## config.mk

```make
export PLATFORM = ihp-sg13g2
export DESIGN_NAME = enc_pipe_param
export DESIGN_NICKNAME = d
export VERILOG_FILES = /design/src/rtl/enc_pipe_param.sv
export SDC_FILE = /design/constraint.sdc
export NUM_CORES = 2
export LEC_CHECK = 0
export ABC_AREA = 1
export BUFFER_PORTS_ARGS = -buffer_cell sg13g2_buf_2
export CAP_MARGIN = 20
export CORE_ASPECT_RATIO = 1.75
export CORE_MARGIN = 22
export CORE_UTILIZATION = 45
export CTS_CLUSTER_SIZE = 6
export DETAILED_ROUTE_END_ITERATION = 12
export GPL_TIMING_DRIVEN = 0
export PLACE_DENSITY = 0.67
export SLEW_MARGIN = 20
export SYNTH_ARGS = -nofsm -noshare
export SYNTH_HDL_FRONTEND = slang
export SYNTH_SLANG_ARGS = --single-unit
```

## constraint.sdc

```tcl
create_clock -name clk -period 4.13 [get_ports clk]
set_clock_uncertainty 0.15 [all_clocks]
set_input_delay 0.413 -clock clk [delete_from_list [all_inputs] [get_ports clk]]
set_output_delay 0.413 -clock clk [all_outputs]
set_load 0.005 [all_outputs]
```

## src/rtl/enc_pipe_param.sv

```systemverilog
// ARX block-encryption pipeline, one round per stage; ENC_CTRL_BYPASS_EN passes ctrl!=0 beats through unmodified.
// Latency NUM_ROUNDS cycles plus one per stall cycle; a stalled output freezes every stage and drops in_rdy.
module enc_pipe_param #(
    parameter int WORD_W     = 16,
    parameter int NUM_ROUNDS = 8,
    parameter int CTRL_W     = 8,
    localparam int DATA_W    = 4 * WORD_W,
    localparam int KEY_W     = 5 * WORD_W
) (
    input  logic              clk,
    input  logic              reset_n,
    input  logic [DATA_W-1:0] in_data,
    input  logic [CTRL_W-1:0] in_ctrl,
    input  logic              in_wr,
    output logic              in_rdy,
    input  logic [KEY_W-1:0]  key,
    input  logic              key_wr,
    output logic              key_rej,
    output logic [DATA_W-1:0] out_data,
    output logic [CTRL_W-1:0] out_ctrl,
    output logic              out_wr,
    input  logic              out_rdy,
    output logic              busy
);

    typedef struct packed {
        logic [CTRL_W-1:0] ctrl;
        logic [DATA_W-1:0] dat;
    } beat_t;

    function automatic logic [WORD_W-1:0] rotl(input logic [WORD_W-1:0] x, input int n);
        return (x << n) | (x >> (WORD_W - n));
    endfunction

    function automatic logic [DATA_W-1:0] enc_round(input logic [DATA_W-1:0] d,
                                                    input logic [WORD_W-1:0] rk);
        logic [WORD_W-1:0] a, b, c, e;
        a = d[4*WORD_W-1 -: WORD_W] + rk;
        b = d[3*WORD_W-1 -: WORD_W] ^ rotl(a, 3);
        c = d[2*WORD_W-1 -: WORD_W] + b;
        e = d[WORD_W-1:0] ^ rotl(c, 5);
        return {b, c, e, a};
    endfunction

    logic [NUM_ROUNDS-1:0] vld_q;
    logic [NUM_ROUNDS-1:0] vld_d;
    beat_t                 stg_q   [NUM_ROUNDS];
    beat_t                 stg_d   [NUM_ROUNDS];
    beat_t                 stg_src [NUM_ROUNDS];
    logic [WORD_W-1:0]     rk      [NUM_ROUNDS];
    logic [KEY_W-1:0]      key_q;
    logic                  key_rej_q;
    logic                  advance;
    logic                  accept;

    assign advance = !vld_q[NUM_ROUNDS-1] || out_rdy;
    assign accept  = in_wr && advance;

    // Stage r consumes the input port (r==0) or the register of stage r-1.
    always_comb begin
        stg_src[0].ctrl = in_ctrl;
        stg_src[0].dat  = in_data;
        vld_d[0]        = in_wr;
        for (int r = 1; r < NUM_ROUNDS; r++) begin
            stg_src[r] = stg_q[r-1];
            vld_d[r]   = vld_q[r-1];
        end
    end

    always_comb begin
        for (int r = 0; r < NUM_ROUNDS; r++) begin
            rk[r]         = key_q[(r % 5) * WORD_W +: WORD_W] ^ WORD_W'(r);
            stg_d[r].ctrl = stg_src[r].ctrl;
            stg_d[r].dat  = enc_round(stg_src[r].dat, rk[r]);
`ifdef ENC_CTRL_BYPASS_EN
            if (stg_src[r].ctrl != '0) begin
                stg_d[r].dat = stg_src[r].dat;
            end
`endif
        end
    end

    // Key may only change with the pipe empty and no beat entering, so every beat sees one key.
    always_ff @(posedge clk or negedge reset_n) begin
        if (!reset_n) begin
            vld_q     <= '0;
            key_q     <= '0;
            key_rej_q <= 1'b0;
            for (int r = 0; r < NUM_ROUNDS; r++) begin
                stg_q[r] <= '0;
            end
        end else begin
            key_rej_q <= key_wr && (busy || accept);
            if (key_wr && !busy && !accept) begin
                key_q <= key;
            end
            if (advance) begin
                vld_q <= vld_d;
                for (int r = 0; r < NUM_ROUNDS; r++) begin
                    stg_q[r] <= stg_d[r];
                end
            end
        end
    end

    assign in_rdy   = advance;
    assign out_wr   = vld_q[NUM_ROUNDS-1];
    assign out_data = stg_q[NUM_ROUNDS-1].dat;
    assign out_ctrl = stg_q[NUM_ROUNDS-1].ctrl;
    assign busy     = |vld_q;
    assign key_rej  = key_rej_q;

endmodule
```

==> impl_results.md <==
- Most common cell after layout, fill and taps aside: dfrbpq_1
- Final Cycle Share: 0.987
- Die Wd: 337 µm
- Post-route setup slack: 0.0533 ns
- Chip Height: 557 µm
- Measured slew at the worst slew-check pin: 0.534 ns
- Core ar.: 0.149 mm²
- R2r worst-path depth: 41
- Mapped Nets: 4556
- Worst endpoint required time: 4.21 ns
- Synth area leader: dfrbpq_1
- Failing checks: max-fanout violations
- CP Max Fanout: 4
- Cells after Synth: 4399
- Netlist cell types: 34
- Root Buffer: buf_16
- Most Frequent Cell on Critical Path: buf_1
- Final core occ: 0.529
- Seq cells post-synth: 665
- Reg2Reg Setup Slack: 0.05 ns
- Setup_tns: 0 ns
- Reg-to-Reg End: stg_q[163]
- # Max-Cap Violations: 0
- Vias per Instance: 6.53
- # nets final: 5313
- CTS tree: built
- WP buf/inv: 20
- # clock sinks: 665
- DR WL/cell: 37.1 µm
- DRT iter0 DRCs: 2820
- Fillers: 8331
- Slew Limit Fails: 0
- Max-fanout violation count: 1
- Yosys top cell area share: 0.481
- Worst hold path class: primary input to register
- Worst EP arrival: 4.16 ns
- Unrepaired setup endpoints after global routing: yes
- Die ar.: 0.188 mm²
- Family with the most delay on the worst path: simple AND/OR/NAND/NOR gates
- # diodes: 0
- Yosys synthesis warning count: 1
- Min Tclk post-route: 4.08 ns
- Initial antenna violation count: 4
- Core Rows: 135
- # DRC: 0
- N_taps: 0
- First-pass GRT wire length: 261 mm
- Largest net degree at the start of global routing: 17
- Total GRT Usage: 0.129
- Most frequent cells in the layout: dfrbpq_1, nand2_1, buf_1, nor2_1, a21oi_1
- Crit path capture type: register
- Share of cells above drive strength 1: 0.138
- Mapped cell area: 0.0677 mm²
- Worst setup startpoint: key_q[0]
- Crit path depth: 41
- Max Root-Sink Buffers: 3
- Max-slew headroom: 0.787
- Worst-Skew Late Latency: 0.37 ns
- Crit path capture: stg_q[163]
- Endpoints failing hold: 0
- Non-Filler Instances: 5156
- Launching point of the worst reg2reg path: key_q[0]
- Final setup viols: 0
- Antenna-violating nets left: 0
- Routability cong.: 0.542
- Fmax: 245 MHz
- Number of global-route vias before repair: 30600
- Inst Count DP: 4864
- Worst-path clk slew: 0.02 ns
- Num CTS Buffers: 128
- DP Worst Slack: -0.243 ns
- Routed WL: 191 mm
- P&R area growth vs syn: 16.6%
- Starting density of the core: 0.453
- CTS H-tree depth: 4
- Mapped Avg Cell Area: 15.4 µm²
- HPWL Detailed: 159 mm
- Slowest stage delay, CP: 0.33 ns
- Io pins: 233
- Grt total ovfl: 0
- Seq/Total Area, Yosys: 0.481
- Startpoint Class: register
- DR pass1 iterations: 7
- Main area contributors after synthesis: dfrbpq_1, nand2_1, a21oi_1
- Critical path class: register to register
- Total number of vias: 33700
- Status: finished, violations left
- Slowest cell on the critical path: xnor2_1
- Quantity of I/O buffers inserted on ports: 232
## worst register-to-register path, delay by kind of cell (launching register included)
kind | cells | stage delay (ns)
flops | 1 | 0.19
simple gates | 19 | 1.77
xor+xnor | 1 | 0.33
compound gates | 1 | 0.14
buf+inv | 20 | 1.34
## logic make-up (layout without fill, tap and decap cells)
logic type      after synthesis  in the layout  share of synthesized area
xor+xnor                    411            411                     0.0881
flops                       665            665                      0.481
simple gates               1781           1781                      0.217
compound gates              700            700                     0.0944
buf+inv                     643           1400                     0.0658
mux                         199            199                     0.0535
## flip-flops by register name, summed over array words and instances (netlist names)
signal    cells
key_q        80
vld_q         8
stg_q       448
stg_d        56
key_rej       1
out_ctrl      8
out_data     64
## layout make-up
type,count,area [µm²],share of cell area
buffer,226,2080,0.0264
clock buffer,129,5850,0.0741
clock inverter,1,5.44,0.0000689
inverter,417,2370,0.0300
multi-input combinational,3091,30800,0.390
sequential,665,32600,0.413
timing repair buffer,627,5310,0.0672
## timing repair
action	4_1_cts	5_1_grt
setup buffers	3	125
endpoints found under the setup margin	4	51
endpoints found under the hold margin	33	0
pin swaps	3	48
hold buffers	34	0
resized for setup	0	28
cloned	0	0
## cell usage after synthesis (all sizes together)
master / n
and2: 6
nor4: 1
a21oi: 439
dlygate4sd2: 1
dfrbpq: 665
or2: 9
nand4: 3
nand2b: 197
xor2: 205
xnor2: 206
o21ai: 259
nor2: 469
nand2: 862
a21o: 2
mux2: 199
nor2b: 45
buf: 225
nand3b: 1
inv: 417
nand3: 188
## stage by stage
| stage | instance area, µm² | hold slack, ns |
|---|---|---|
| final | 79000 | 0.0908 |
| after global routing | 79000 | 0.000851 |
| after CTS | 78000 | 0.0000551 |
| after detailed placement | 71500 | 0.130 |
| after global placement | 69800 | 0.128 |
| after floorplan | 67700 | 0.115 |
## worst min-delay path by stage
stage	from	to	slack [ns]	depth (start not counted)
floorplan	out_data[17]	out_data[17]	0.12	2
global placement	out_data[27]	out_data[27]	0.13	2
detailed placement	out_data[23]	out_data[23]	0.13	2
CTS	key[42]	key_q[42]	0.00006	3
global route	key[42]	key_q[42]	0.0009	3
finish	key[57]	key_q[57]	0.09	3
## layer usage
layer   up-vias  GRT usage  wire (µm)
Metal1    16000          -          -
Metal4       29     0.0228      22600
Metal5        -          0        182
Metal2    15900      0.340      96200
Metal3     1680      0.173      72300
Power is not shown: default switching activity piles up to over one toggle a cycle in this logic, so the estimate is an artifact.
